### src/rtl/uart_pkg.sv
// uart_pkg: shared FSM state type, default byte width and level-width helper for the tx feeder.
package uart_pkg;
    typedef enum logic [1:0] {IDLE, ISSUE, WAIT_ACK, WAIT_RDY} state_t;
    localparam int DEF_DATA_WIDTH = 8;
    function automatic int lvl_width(input int depth);
        return $clog2(depth) + 1;
    endfunction
endpackage

### src/rtl/uart_sync_fifo.sv
// uart_sync_fifo: synchronous FIFO with wrap-bit pointers, registered flags and overflow strobe.
module uart_sync_fifo import uart_pkg::*; #(
    parameter int DATA_WIDTH   = DEF_DATA_WIDTH,
    parameter int DEPTH        = 16,
    parameter int AFULL_THRESH = 12
)(
    input  logic                          clk,
    input  logic                          rst,
    input  logic                          flush,
    input  logic                          push,
    input  logic                          pop,
    input  logic [DATA_WIDTH-1:0]         wr_data,
    output logic [DATA_WIDTH-1:0]         rd_data,
    output logic                          full,
    output logic                          almost_full,
    output logic                          empty,
    output logic                          ovf,
    output logic [lvl_width(DEPTH)-1:0]   level
);
    localparam int AW = $clog2(DEPTH);
    localparam int LW = AW + 1;
    logic [DATA_WIDTH-1:0] r_mem [DEPTH];
    logic [AW:0] r_wr_ptr, r_rd_ptr, r_level, w_wr_ptr, w_rd_ptr, w_level;
    logic r_full, r_empty, r_afull, w_push, w_pop;
    assign w_push = push && !r_full && !flush;
    assign w_pop  = pop && !r_empty && !flush;
    assign ovf    = push && r_full && !flush;
    always_comb begin
        w_wr_ptr = flush ? '0 : r_wr_ptr + LW'(w_push);
        w_rd_ptr = flush ? '0 : r_rd_ptr + LW'(w_pop);
        w_level  = w_wr_ptr - w_rd_ptr;
    end
    always_ff @(posedge clk or posedge rst) begin
        if (rst) begin
            r_wr_ptr <= '0;
            r_rd_ptr <= '0;
            r_level  <= '0;
            r_full   <= 1'b0;
            r_empty  <= 1'b1;
            r_afull  <= 1'b0;
        end else begin
            r_wr_ptr <= w_wr_ptr;
            r_rd_ptr <= w_rd_ptr;
            r_level  <= w_level;
            r_full   <= (w_wr_ptr[AW] != w_rd_ptr[AW]) && (w_wr_ptr[AW-1:0] == w_rd_ptr[AW-1:0]);
            r_empty  <= w_wr_ptr == w_rd_ptr;
            r_afull  <= w_level >= LW'(AFULL_THRESH);
        end
    end
    always_ff @(posedge clk) begin
        if (w_push) r_mem[r_wr_ptr[AW-1:0]] <= wr_data;
    end
    assign rd_data     = r_mem[r_rd_ptr[AW-1:0]];
    assign full        = r_full;
    assign empty       = r_empty;
    assign almost_full = r_afull;
    assign level       = r_level;
endmodule

### src/rtl/uart_tx_feeder.sv
// uart_tx_feeder: buffers host bytes and issues them one at a time to a UART transmitter via rfd handshake.
module uart_tx_feeder import uart_pkg::*; #(
    parameter int DATA_WIDTH   = DEF_DATA_WIDTH,
    parameter int DEPTH        = 16,
    parameter int AFULL_THRESH = 12,
    parameter int ACK_TIMEOUT  = 4096
)(
    input  logic                          clk,
    input  logic                          rst,
    input  logic [DATA_WIDTH-1:0]         wr_data,
    input  logic                          wr_en,
    input  logic                          flush,
    input  logic                          clr_err,
    output logic                          full,
    output logic                          almost_full,
    output logic                          empty,
    output logic [lvl_width(DEPTH)-1:0]   level,
    output logic                          ovf_err,
    output logic [DATA_WIDTH-1:0]         din,
    output logic                          din_vld,
    input  logic                          rfd
);
    localparam int TW = $clog2(ACK_TIMEOUT + 1);
    state_t r_state, w_state;
    logic [TW-1:0] r_timer, w_timer;
    logic [DATA_WIDTH-1:0] r_din, w_din, w_rd_data;
    logic r_din_vld, w_din_vld, r_ovf_err, w_ovf_err, w_pop, w_ovf;
    uart_sync_fifo #(
        .DATA_WIDTH(DATA_WIDTH), .DEPTH(DEPTH), .AFULL_THRESH(AFULL_THRESH)
    ) u_fifo (
        .clk(clk), .rst(rst), .flush(flush), .push(wr_en), .pop(w_pop),
        .wr_data(wr_data), .rd_data(w_rd_data), .full(full),
        .almost_full(almost_full), .empty(empty), .ovf(w_ovf), .level(level)
    );
    always_comb begin
        w_state   = r_state;
        w_timer   = r_timer;
        w_din     = r_din;
        w_din_vld = 1'b0;
        w_pop     = 1'b0;
        w_ovf_err = w_ovf ? 1'b1 : clr_err ? 1'b0 : r_ovf_err;
        if (flush) begin
            w_state = IDLE;
            w_timer = '0;
        end else begin
            case (r_state)
                IDLE: if (!empty && rfd) begin
                    w_pop     = 1'b1;
                    w_din     = w_rd_data;
                    w_din_vld = 1'b1;
                    w_state   = ISSUE;
                end
                ISSUE: begin
                    w_timer = '0;
                    w_state = WAIT_ACK;
                end
                // rfd staying high means the transmitter never took the byte; re-pulse it after the timeout
                WAIT_ACK: if (!rfd) w_state = WAIT_RDY;
                    else if (r_timer == TW'(ACK_TIMEOUT - 1)) begin
                        w_din_vld = 1'b1;
                        w_state   = ISSUE;
                    end else w_timer = r_timer + TW'(1);
                WAIT_RDY: if (rfd) w_state = IDLE;
                default: w_state = IDLE;
            endcase
        end
    end
    always_ff @(posedge clk or posedge rst) begin
        if (rst) begin
            r_state   <= IDLE;
            r_timer   <= '0;
            r_din     <= '0;
            r_din_vld <= 1'b0;
            r_ovf_err <= 1'b0;
        end else begin
            r_state   <= w_state;
            r_timer   <= w_timer;
            r_din     <= w_din;
            r_din_vld <= w_din_vld;
            r_ovf_err <= w_ovf_err;
        end
    end
    assign din     = r_din;
    assign din_vld = r_din_vld;
    assign ovf_err = r_ovf_err;
endmodule

### config.mk
export PLATFORM = ihp-sg13g2
export DESIGN_NAME = uart_tx_feeder
export DESIGN_NICKNAME = d
export VERILOG_FILES = /design/src/rtl/uart_pkg.sv /design/src/rtl/uart_sync_fifo.sv /design/src/rtl/uart_tx_feeder.sv
export SDC_FILE = /design/constraint.sdc
export NUM_CORES = 1
export LEC_CHECK = 0
export ABC_AREA = 1
export BUFFER_PORTS_ARGS = -buffer_cell sg13g2_buf_2
export CAP_MARGIN = 10
export CORE_MARGIN = 18
export CORE_UTILIZATION = 50
export DETAILED_ROUTE_END_ITERATION = 10
export GPL_ROUTABILITY_DRIVEN = 0
export PLACE_DENSITY = 0.69
export SLEW_MARGIN = 0
export SYNTH_ARGS = -nofsm -noshare
export SYNTH_HDL_FRONTEND = slang
export SYNTH_HIERARCHICAL = 1
export SYNTH_SLANG_ARGS = --single-unit
### constraint.sdc
create_clock -name clk -period 2 [get_ports clk]
set_clock_uncertainty 0.1 [all_clocks]
set_input_delay 0.2 -clock clk [delete_from_list [all_inputs] [get_ports clk]]
set_output_delay 0.2 -clock clk [all_outputs]
set_load 0.01 [all_outputs]
==> results.cfg, run 1 <==
[yosys]
yosys.area_share.simple_pct = 19.6
synthXorXnorAreaFrac_pct = 0.975
syn_inst = 954
ys_types = 31
syn_avg_cell_area_um2 = 15.6
syn_area_mm2 = 0.0149
ys_warn_count = 4
synth_compound_area_share_pct = 15.8
synth_comb_area_leader = simple AND/OR/NAND/NOR gates
ys_ff_latch = 171
ys_seq_area_share_pct = 56.2
synth_mux_area_share_pct = 0.975

[power_and_ir_drop]
peakVddDrop_v = 0.0160
combPwrFrac_pct = 6.4
internal_power_w = 0.00760
seq_power_share_pct = 55.2
p_clk_share_pct = 38.3
powerDensity_mw_per_mm2 = 505
p_leak_nw = 797
swShare_pct = 17.3
switchingPower_w = 0.00159

[floorplan]
dieArea_mm2 = 0.0435
num_rows = 45
die_h_um = 209
coreArea_mm2 = 0.0293
die_w_um = 209
nWellTaps = 0
ios = 32
start_util_pct = 50.8

[setup_path]
crit_fanout = 4
crit_family = simple AND/OR/NAND/NOR gates
crit_path_end_kind = flip-flop
startpoint_type = input port
crit_path_top_delay_cell = dlygate4sd3_1
slowest_delay_ns = 0.36
critPathKind = in2reg
critical_path.cell_chain = dlygate4sd3_1, buf_2, nor2_1, inv_1, nor4_2, nand2_1, nor2_2, nand4_1, inv_1, nand2_1, xor2_1, nor2_2, xor2_1, nand3_1, nand2_1, nand2_1
path_common_cell = nand2_1
reg2regPathDepth = 11
path_buf_inv = 4
reg2reg_from = r_timer[1]
worst-path-stages = 16
required_ns = 2.15
timing.critical_path.arrival_ns = 1.99
rr_endpoint = r_timer[5]
r2r_setup_slack_ns = 0.22

[timing]
layout_setup_ws_ns = 0.164
worst_pin_slew_ns = 0.318
slew_headroom_pct = 87.3
min_period_over_period_pct = 91.8
drv_fanout = 1
hold_violations = 0
setup_violations = 0
final.min_clock_period_ns = 1.84
fmax_mhz = 545
slew_violations = 0

[drt]
remaining_drc_errors = 0
first_pass_iters = 4
wire_per_inst_um = 22.7
routed_wl_um = 28000
drt-initial-drc-count = 318
via_per_inst = 5.65
postRouteAntennaNets = 0
vias = 6948

[min_path]
hold_start = wr_data[0]
hp-class = in2reg
worstHoldPathCells = 3
hold-path-endpoint = u_fifo/r_mem[14][0]

[global_route]
grt_pass1_vias = 6979
grt_max_degree = 17
grt_pass1_wl_um = 44300
grt_overflow = 0
grt_usage_pct = 8.88
antenna_found_initial = 0

[finish]
syn_to_final_growth_pct = 22.2
multi_input_area_mm2 = 0.00558
final_util_pct = 62.1
finalNetCount = 1235
drive_above_1_share_pct = 8.29
area.sequential_mm2 = 0.00838
diodes = 0
post-route-cell-area_mm2 = 0.0182
nFillCells = 1515

[outcome]
violations = fanout limit
status = complete, but fails checks

[flow_run]
max_cap_violations = 0

[placed_design]
post-place-ws_ns = 0.0404
dp_hpwl_um = 21000
placed_area_mm2 = 0.0165
io_buffers = 31

[cts]
cts_root_buffer = buf_8
path_clk_slew_ns = 0.03
cts_tree = done
cts.path.max_buffers = 3
htree_levels = 5
cts.sinks = 171
clock_latency_ns = 0.37
numCtsBuffers = 49
[final cells by class]
class	count	area share (%)
Tie cell	128	5.11
Multi-Input combinational cell	637	30.7
Clock inverter	11	0.329
Timing Repair Buffer	144	6.91
Inverter	90	2.69
Clock buffer	49	8.27
Sequential cell	171	46.0
[Yosys cell counts, drive strengths merged]
cell,count,area share [%]
tiehi,1,0.049
nand2,209,10
nand3b,1,0.085
dfrbpq,171,56
a22oi,4,0.29
and4,1,0.097
a21o,1,0.085
nor3,3,0.28
buf,55,3.1
inv,90,3.3
nand4,4,0.29
nand3,78,4.8
nor2b,1,0.061
xnor2,5,0.49
nand2b,27,1.6
a21oi,57,3.5
and3,2,0.17
o21ai,196,12
nor2,29,1.5
nor4,1,0.073
or2,1,0.073
xor2,5,0.49
and2,3,0.18
mux2,8,0.97
or3,1,0.085
[sequential cells by signal, summed over array words and instances (netlist names), 2 cells and up]
register         count
din                  8
r_state              2
r_timer             13
u_fifo/level         5
u_fifo/r_mem       128
u_fifo/r_rd_ptr      5
u_fifo/r_wr_ptr      5
[metrics by stage]
| stage | hold WS [ns] | TNS [ns] | power, W | std cells |
|---|---|---|---|---|
| after floorplan | 0.149 | 0 | 0.00549 | 1081 |
| after global placement | 0.166 | 0 | 0.00568 | 1159 |
| after detailed placement | 0.179 | 0 | 0.00570 | 1159 |
| after CTS | 0.0451 | 0 | 0.00923 | 1226 |
| after global routing | 0.0500 | -0.000230 | 0.00947 | 1230 |
| final | 0.0415 | 0 | 0.00919 | 1230 |
[worst max-delay path by stage]
stage,start,to
4_1_cts,flush,u_fifo/almost_full
3_3_place_gp,flush,u_fifo/almost_full
2_1_floorplan,flush,u_fifo/almost_full
6_report,flush,u_fifo/almost_full
3_5_place_dp,flush,u_fifo/almost_full
5_1_grt,flush,u_fifo/almost_full
[worst reg2reg max path: stages (launching register included)]
cell and delay (ns):
dfrbpq_1 0.22, nand3_1 0.14, nor3_2 0.11, nand4_1 0.15, nor3_2 0.16, nand4_1 0.22, nand2_2 0.08, nand2_2 0.08
nand2_2 0.08, buf_1 0.16, nand2_1 0.09, o21ai_1 0.06
[logic make-up (layout without fill, tap and decap cells)]
group                     Yosys count  in the layout
DFF                               171            171
and+or+nand+nor                   361            361
buffers and inverters             145            294
muxes                               8              8
xor gates and xnor gates           10             10
other                               1            128
AOI/OAI and AO/OA                 258            258
[timing repair]
item | CTS | global route
resized for setup | 0 | 2
endpoints found under the setup margin | 0 | 5
setup buffers | 0 | 4
hold endpoints to repair | 8 | 0
hold buffers | 7 | 0
[placed cells by master, fill, tap and decap left out, types with 2 or more instances in the layout]
| cell | synthesis | layout |
|---|---|---|
| nand2_1 | 205 | 205 |
| and3_1 | 2 | 2 |
| o21ai_1 | 196 | 196 |
| a21oi_1 | 56 | 56 |
| nor2_2 | 4 | 5 |
| and2_1 | 3 | 3 |
| tiehi | 1 | 128 |
| nor2_1 | 25 | 24 |
| xnor2_1 | 5 | 5 |
| dlygate4sd3_1 | 0 | 7 |
| a22oi_1 | 4 | 4 |
| nand2b_1 | 27 | 27 |
| xor2_1 | 5 | 5 |
| nor3_2 | 2 | 2 |
| buf_16 | 0 | 16 |
| dfrbpq_1 | 171 | 171 |
| nand4_1 | 4 | 4 |
| mux2_1 | 8 | 8 |
| nand2_2 | 4 | 4 |
| inv_1 | 90 | 101 |
| buf_8 | 3 | 38 |
| nand3_1 | 78 | 78 |
| buf_1 | 51 | 98 |
| buf_2 | 0 | 33 |
[metal layers]
metal | vias up | routed length [um] | GRT usage, %
Metal1 | 3699 | - | -
Metal2 | 3118 | 15200 | 22.4
Metal3 | 131 | 12000 | 14.0
Metal4 | 0 | 783 | 0.0613
Metal5 | - | 0 | 0
[power groups by stage]
stage               logic (W)  clock network (W)  registers, W
floorplan            0.000395                  0       0.00510
global placement     0.000565                  0       0.00511
detailed placement   0.000579                  0       0.00512
CTS                  0.000591            0.00356       0.00508
global route         0.000665            0.00371       0.00509
finish               0.000591            0.00352       0.00508
Power figures use the tool's default switching activity.
==> run 2, diff against run 1 <==
--- a/config.mk
+++ b/config.mk
@@ -6,9 +6,9 @@
 export NUM_CORES = 1
 export LEC_CHECK = 0
 export ABC_AREA = 1
+export ABC_CLOCK_PERIOD_IN_PS = 2000
 export BUFFER_PORTS_ARGS = -buffer_cell sg13g2_buf_2
-export CAP_MARGIN = 10
-export CORE_MARGIN = 18
+export CORE_MARGIN = 35
 export CORE_UTILIZATION = 50
 export DETAILED_ROUTE_END_ITERATION = 10
 export GPL_ROUTABILITY_DRIVEN = 0
==> run 2 against run 1 <==
Against the previous run:
- the run still ends with fanout limit unresolved
- non-clock buffer count up 9
- hold slack worse by 0.0068 ns
- routed wire length up 2.1%
- sequential power about the same
- flip-flop and latch count unchanged
- global-route usage down 2.4 points
- register-to-register slack worse by 0.05 ns
- die area up 35%
- final cell count up 0.73%
- power about the same
- critical path type unchanged
- critical endpoint unchanged
- highest routed layer is now Metal5
==> results.cfg, run 2 (same netlist as run 1, synthesis figures left out) <==
[global_route]
grt_overflow = 0
grt_max_degree = 17
grt_pass1_vias = 6933
grt_pass1_wl_um = 44500
antenna_found_initial = 0
grt_usage_pct = 6.49

[finish]
multi_input_area_mm2 = 0.00558
diodes = 0
nFillCells = 1463
largest_register_ffs = 128
mostFrequentLayoutCell = nand2_1
area.sequential_mm2 = 0.00838
finalNetCount = 1244
syn_to_final_growth_pct = 22.2
fin_cells = 1239
layout_common_cells = nand2_1, o21ai_1, dfrbpq_1
drive_above_1_share_pct = 8.31

[power_and_ir_drop]
powerDensity_mw_per_mm2 = 505
peakVddDrop_v = 0.00894
p_leak_nw = 751

[setup_path]
reg2reg_from = r_timer[1]
startpoint_type = input port
timing.critical_path.arrival_ns = 2.01
crit_path_end_kind = flip-flop
worstSetupEndpoint = u_fifo/almost_full
critPathKind = in2reg
r2r_setup_slack_ns = 0.17
crit_fanout = 4
required_ns = 2.15
reg2regPathDepth = 10
critPathLaunch = flush
rr_endpoint = r_state[0]

[floorplan]
die_h_um = 243
coreArea_mm2 = 0.0287
die_w_um = 243
nWellTaps = 0
ios = 32
num_rows = 44
start_util_pct = 52.0
dieArea_mm2 = 0.0589

[timing]
hold_violations = 0
setup_violations = 0
slew_violations = 0
fmax_mhz = 538
min_period_over_period_pct = 92.9
slew_headroom_pct = 88.5
layout_setup_ws_ns = 0.142
whs_ns = 0.0347
drv_fanout = 1
worst_pin_slew_ns = 0.288
final.min_clock_period_ns = 1.86

[drt]
wire_per_inst_um = 23.1
via_per_inst = 5.73
drt-initial-drc-count = 314
routed_wl_um = 28600
remaining_drc_errors = 0
postRouteAntennaNets = 0
first_pass_iters = 6
vias = 7095

[cts]
cts.path.max_buffers = 3
cts_root_buffer = buf_8
clock_latency_ns = 0.38
htree_levels = 5
cts_tree = done
cts.sinks = 171
numCtsBuffers = 49
path_clk_slew_ns = 0.03

[placed_design]
dp_hpwl_um = 21400
io_buffers = 31
post-place-ws_ns = 0.113
dp_cells = 1164

[min_path]
hp-class = in2reg
worstHoldPathCells = 3

[outcome]
violations = fanout limit
status = complete, but fails checks

[flow_run]
max_cap_violations = 0
## run 2: cell count changes in the layout (fill, tap and decap cells not counted), sizes merged
cell,previous run,this run
buf,186,194
dlygate4sd3,7,8
## run 2: worst max-delay path, stage by stage
cell and delay, ns:
dlygate4sd3_1 0.36, buf_2 0.08, nor2_1 0.09, inv_1 0.07
nor4_2 0.11, nand2_1 0.09, nor2_2 0.10, nand3_1 0.12
nand2_1 0.06, nand3_1 0.16, xnor2_1 0.13, buf_2 0.12
nand2_1 0.07, nand3_1 0.05, nand3_1 0.07, nand2_1 0.07
nand2_1 0.05
## run 2: routing by layer
layer   global-route usage [%]  routed length [um]  up-vias
Metal5                       0                  17        -
Metal4                   0.110                 943        4
Metal3                    10.2               12500      170
Metal2                    16.3               15100     3201
Metal1                       -                   -     3720
## run 2: how the worst min path moves through the flow
| stage | from | end | slack [ns] |
|---|---|---|---|
| after global placement | r_timer[12] | r_timer[12] | 0.17 |
| after CTS | wr_data[0] | u_fifo/r_mem[2][0] | 0.03 |
| after floorplan | r_timer[12] | r_timer[12] | 0.15 |
| after detailed placement | r_timer[12] | r_timer[12] | 0.17 |
| final | wr_data[3] | u_fifo/r_mem[12][3] | 0.03 |
| after global routing | wr_data[0] | u_fifo/r_mem[2][0] | 0.03 |
## run 2: layout make-up
class                   count  share of cell area (%)
clock buffers              49                    8.26
clock inverters            11                   0.329
inverters                  90                    2.70
multi-input cells         637                    30.6
flip-flops and latches    171                    46.0
tie cells                 128                    5.10
repair buffers            153                    6.95
## run 2: what timing repair did
action | 4_1_cts | 5_1_grt
endpoints found under the setup margin | 0 | 5
setup buffers | 0 | 7
resized for setup | 0 | 3
hold endpoints to repair | 10 | 0
hold buffers | 8 | 0
## run 2: stage by stage
| stage | util, % | setup TNS (ns) | area (um^2) | total power [W] |
|---|---|---|---|---|
| 4_1_cts | 63.3 | 0 | 18100 | 0.00923 |
| 2_1_floorplan | - | 0 | 15800 | 0.00549 |
| 6_report | 63.5 | 0 | 18200 | 0.00920 |
| 5_1_grt | 63.5 | -0.00907 | 18200 | 0.00949 |
| 3_5_place_dp | 57.4 | 0 | 16400 | 0.00570 |
| 3_3_place_gp | 57.4 | 0 | 16400 | 0.00569 |
## run 2: where the power goes
group	switching [W]	internal [W]
sequential	0.0000907	0.00498
combinational	0.000373	0.000242
clock	0.00113	0.00239
total	0.00159	0.00761
==> run 3, diff against run 2 <==
--- a/config.mk
+++ b/config.mk
@@ -9,10 +9,10 @@
 export ABC_CLOCK_PERIOD_IN_PS = 2000
 export BUFFER_PORTS_ARGS = -buffer_cell sg13g2_buf_2
 export CORE_MARGIN = 35
-export CORE_UTILIZATION = 50
+export CORE_UTILIZATION = 60
 export DETAILED_ROUTE_END_ITERATION = 10
 export GPL_ROUTABILITY_DRIVEN = 0
-export PLACE_DENSITY = 0.69
+export PLACE_DENSITY = 0.81
 export SLEW_MARGIN = 0
 export SYNTH_ARGS = -nofsm -noshare
 export SYNTH_HDL_FRONTEND = slang
==> run 3 against run 2 <==
Against the previous run:
- the flow still finishes with violations (fanout limit)
- non-clock buffer count increased by 3
- critical endpoint is now u_fifo/full
- via count increased by 3.9%
- sequential share of layout area about the same
- core utilization rose by 13 points
- clock power about the same
- final cell count rose by 0.24%
- hold slack got worse by 0.0022 ns
- critical path depth fell by 3
- combinational power up 0.8%
==> results.cfg, run 3 (same netlist as run 1, synthesis figures left out) <==
[setup_path]
slowest_delay_ns = 0.37
reg2regPathDepth = 12
timing.critical_path.arrival_ns = 2.15
crit_path_top_delay_cell = dlygate4sd3_1
worst-path-stages = 14
startpoint_type = input port
critical_path.cell_chain = dlygate4sd3_1, buf_2, nor2_2, inv_1, nor4_2, nand2_1, nor2_2, nand3_1, nand2_1, nand3_1, xnor2_1, buf_1, and4_1, and3_1
required_ns = 2.16
crit_fanout = 4
critPathKind = in2reg
crit_path_end_kind = flip-flop
path_buf_inv = 4
crit_family = simple AND/OR/NAND/NOR gates

[floorplan]
dieArea_mm2 = 0.0518
coreArea_mm2 = 0.0238
nWellTaps = 0
start_util_pct = 62.6
die_w_um = 228
num_rows = 40
ios = 32
die_h_um = 228

[finish]
fin_cells = 1242
largest_register_ffs = 128
diodes = 0
mostFrequentLayoutCell = nand2_1
syn_to_final_growth_pct = 22.3
final_util_pct = 76.5
post-route-cell-area_mm2 = 0.0182
finalNetCount = 1247
drive_above_1_share_pct = 8.37
layout_common_cells = nand2_1, o21ai_1, dfrbpq_1
nFillCells = 993

[drt]
remaining_drc_errors = 0
first_pass_iters = 4
postRouteAntennaNets = 0
wl_metal4_um = 2210
drt-initial-drc-count = 458
metal3RoutedLength_um = 12300
vias = 7370
metal2Wirelength_um = 15300
via_per_inst = 5.93
routed_wl_um = 29800
wire_per_inst_um = 24.0

[timing]
slew_headroom_pct = 89.2
setup_violations = 0
whs_ns = 0.0325
fmax_mhz = 504
drv_fanout = 1
final.min_clock_period_ns = 1.98
worst_pin_slew_ns = 0.271
slew_violations = 0
min_period_over_period_pct = 99.2
layout_setup_ws_ns = 0.0153
hold_violations = 0

[placed_design]
placed_area_mm2 = 0.0164
post-place-ws_ns = 0.0361
dp_hpwl_um = 21100
io_buffers = 31
dp_cells = 1159

[global_route]
antenna_found_initial = 0
grt_overflow = 0
grt_pass1_vias = 7065
grt_usage_pct = 7.48
grt_max_degree = 17
grt_pass1_wl_um = 45500

[cts]
numCtsBuffers = 49
cts_tree = done
path_clk_slew_ns = 0.03
cts_root_buffer = buf_8
cts.sinks = 171
htree_levels = 5
cts.path.max_buffers = 3
clock_latency_ns = 0.38

[power_and_ir_drop]
switchingPower_w = 0.00162
p_clk_share_pct = 38.2
powerDensity_mw_per_mm2 = 506
swShare_pct = 17.5
peakVddDrop_v = 0.0136
p_leak_nw = 468
internal_power_w = 0.00760
seq_power_share_pct = 55.0
combPwrFrac_pct = 6.7

[min_path]
hp-class = in2reg
worstHoldPathCells = 4

[outcome]
violations = fanout limit
status = complete, but fails checks

[flow_run]
max_cap_violations = 0
-- run 3: cell types whose count changed in the layout (fill, tap and decap cells not counted), moves of 2 or more --
| cell | previous run | this run |
|---|---|---|
| buf_1 | 106 | 114 |
| dlygate4sd3_1 | 8 | 5 |
| buf_4 | 2 | 0 |
| nor2_1 | 24 | 22 |
| nor2_2 | 5 | 7 |
-- run 3: routing by layer --
layer	up-vias	GRT usage (%)	part of all wire (%)
Metal4	2	0.108	7.4
Metal2	3287	19.2	51
Metal3	358	11.4	41
Metal1	3723	-	-
Metal5	-	0	0.020
-- run 3: layout make-up --
class | count | area [um^2] | share of cell area (%)
Timing Repair Buffer | 156 | 1260 | 6.91
Clock inverter | 11 | 59.9 | 0.329
Sequential cell | 171 | 8380 | 46.0
Inverter | 90 | 490 | 2.69
Clock buffer | 49 | 1500 | 8.26
Multi-Input combinational cell | 637 | 5600 | 30.7
Tie cell | 128 | 929 | 5.10
-- run 3: stage by stage --
stage / total power (W) / setup TNS [ns]
after detailed placement: 0.00570 / 0
final: 0.00922 / 0
after floorplan: 0.00549 / 0
after CTS: 0.00921 / 0
after global routing: 0.00949 / -0.607
after global placement: 0.00568 / 0
-- run 3: worst paths after layout --
kind	start	to	slack (ns)
max	flush	u_fifo/full	0.02
min	rfd	r_state[0]	0.03
max reg2reg	r_state[0]	u_fifo/full	0.09
min reg2reg	r_timer[12]	r_timer[12]	0.19
max in group asynchronous	rst	r_timer[7]	1.43
min in group asynchronous	rst	r_state[0]	0.05
-- run 3: worst register-to-register path, stage delays in order, from the launching register on --
cell	delay (ns)
dfrbpq_1	0.21
nor2_2	0.09
inv_1	0.06
nor4_2	0.15
nand2_1	0.10
nor2_2	0.11
nand3_1	0.13
nand2_1	0.07
nand3_1	0.18
xnor2_1	0.17
buf_1	0.12
and4_1	0.18
and3_1	0.11
-- run 3: power by group through the flow --
stage | logic [W] | clock network, W | registers [W]
after floorplan | 0.000395 | 0 | 0.00510
after global placement | 0.000578 | 0 | 0.00510
after detailed placement | 0.000593 | 0 | 0.00511
after CTS | 0.000607 | 0.00353 | 0.00507
after global routing | 0.000693 | 0.00371 | 0.00509
final | 0.000620 | 0.00353 | 0.00507
-- run 3: repair_timing --
item / in CTS / in global routing
resized for setup: 0 / 6
setup buffers: 0 / 18
endpoints found under the hold margin: 6 / 0
endpoints found under the setup margin: 0 / 5
hold buffers: 5 / 0
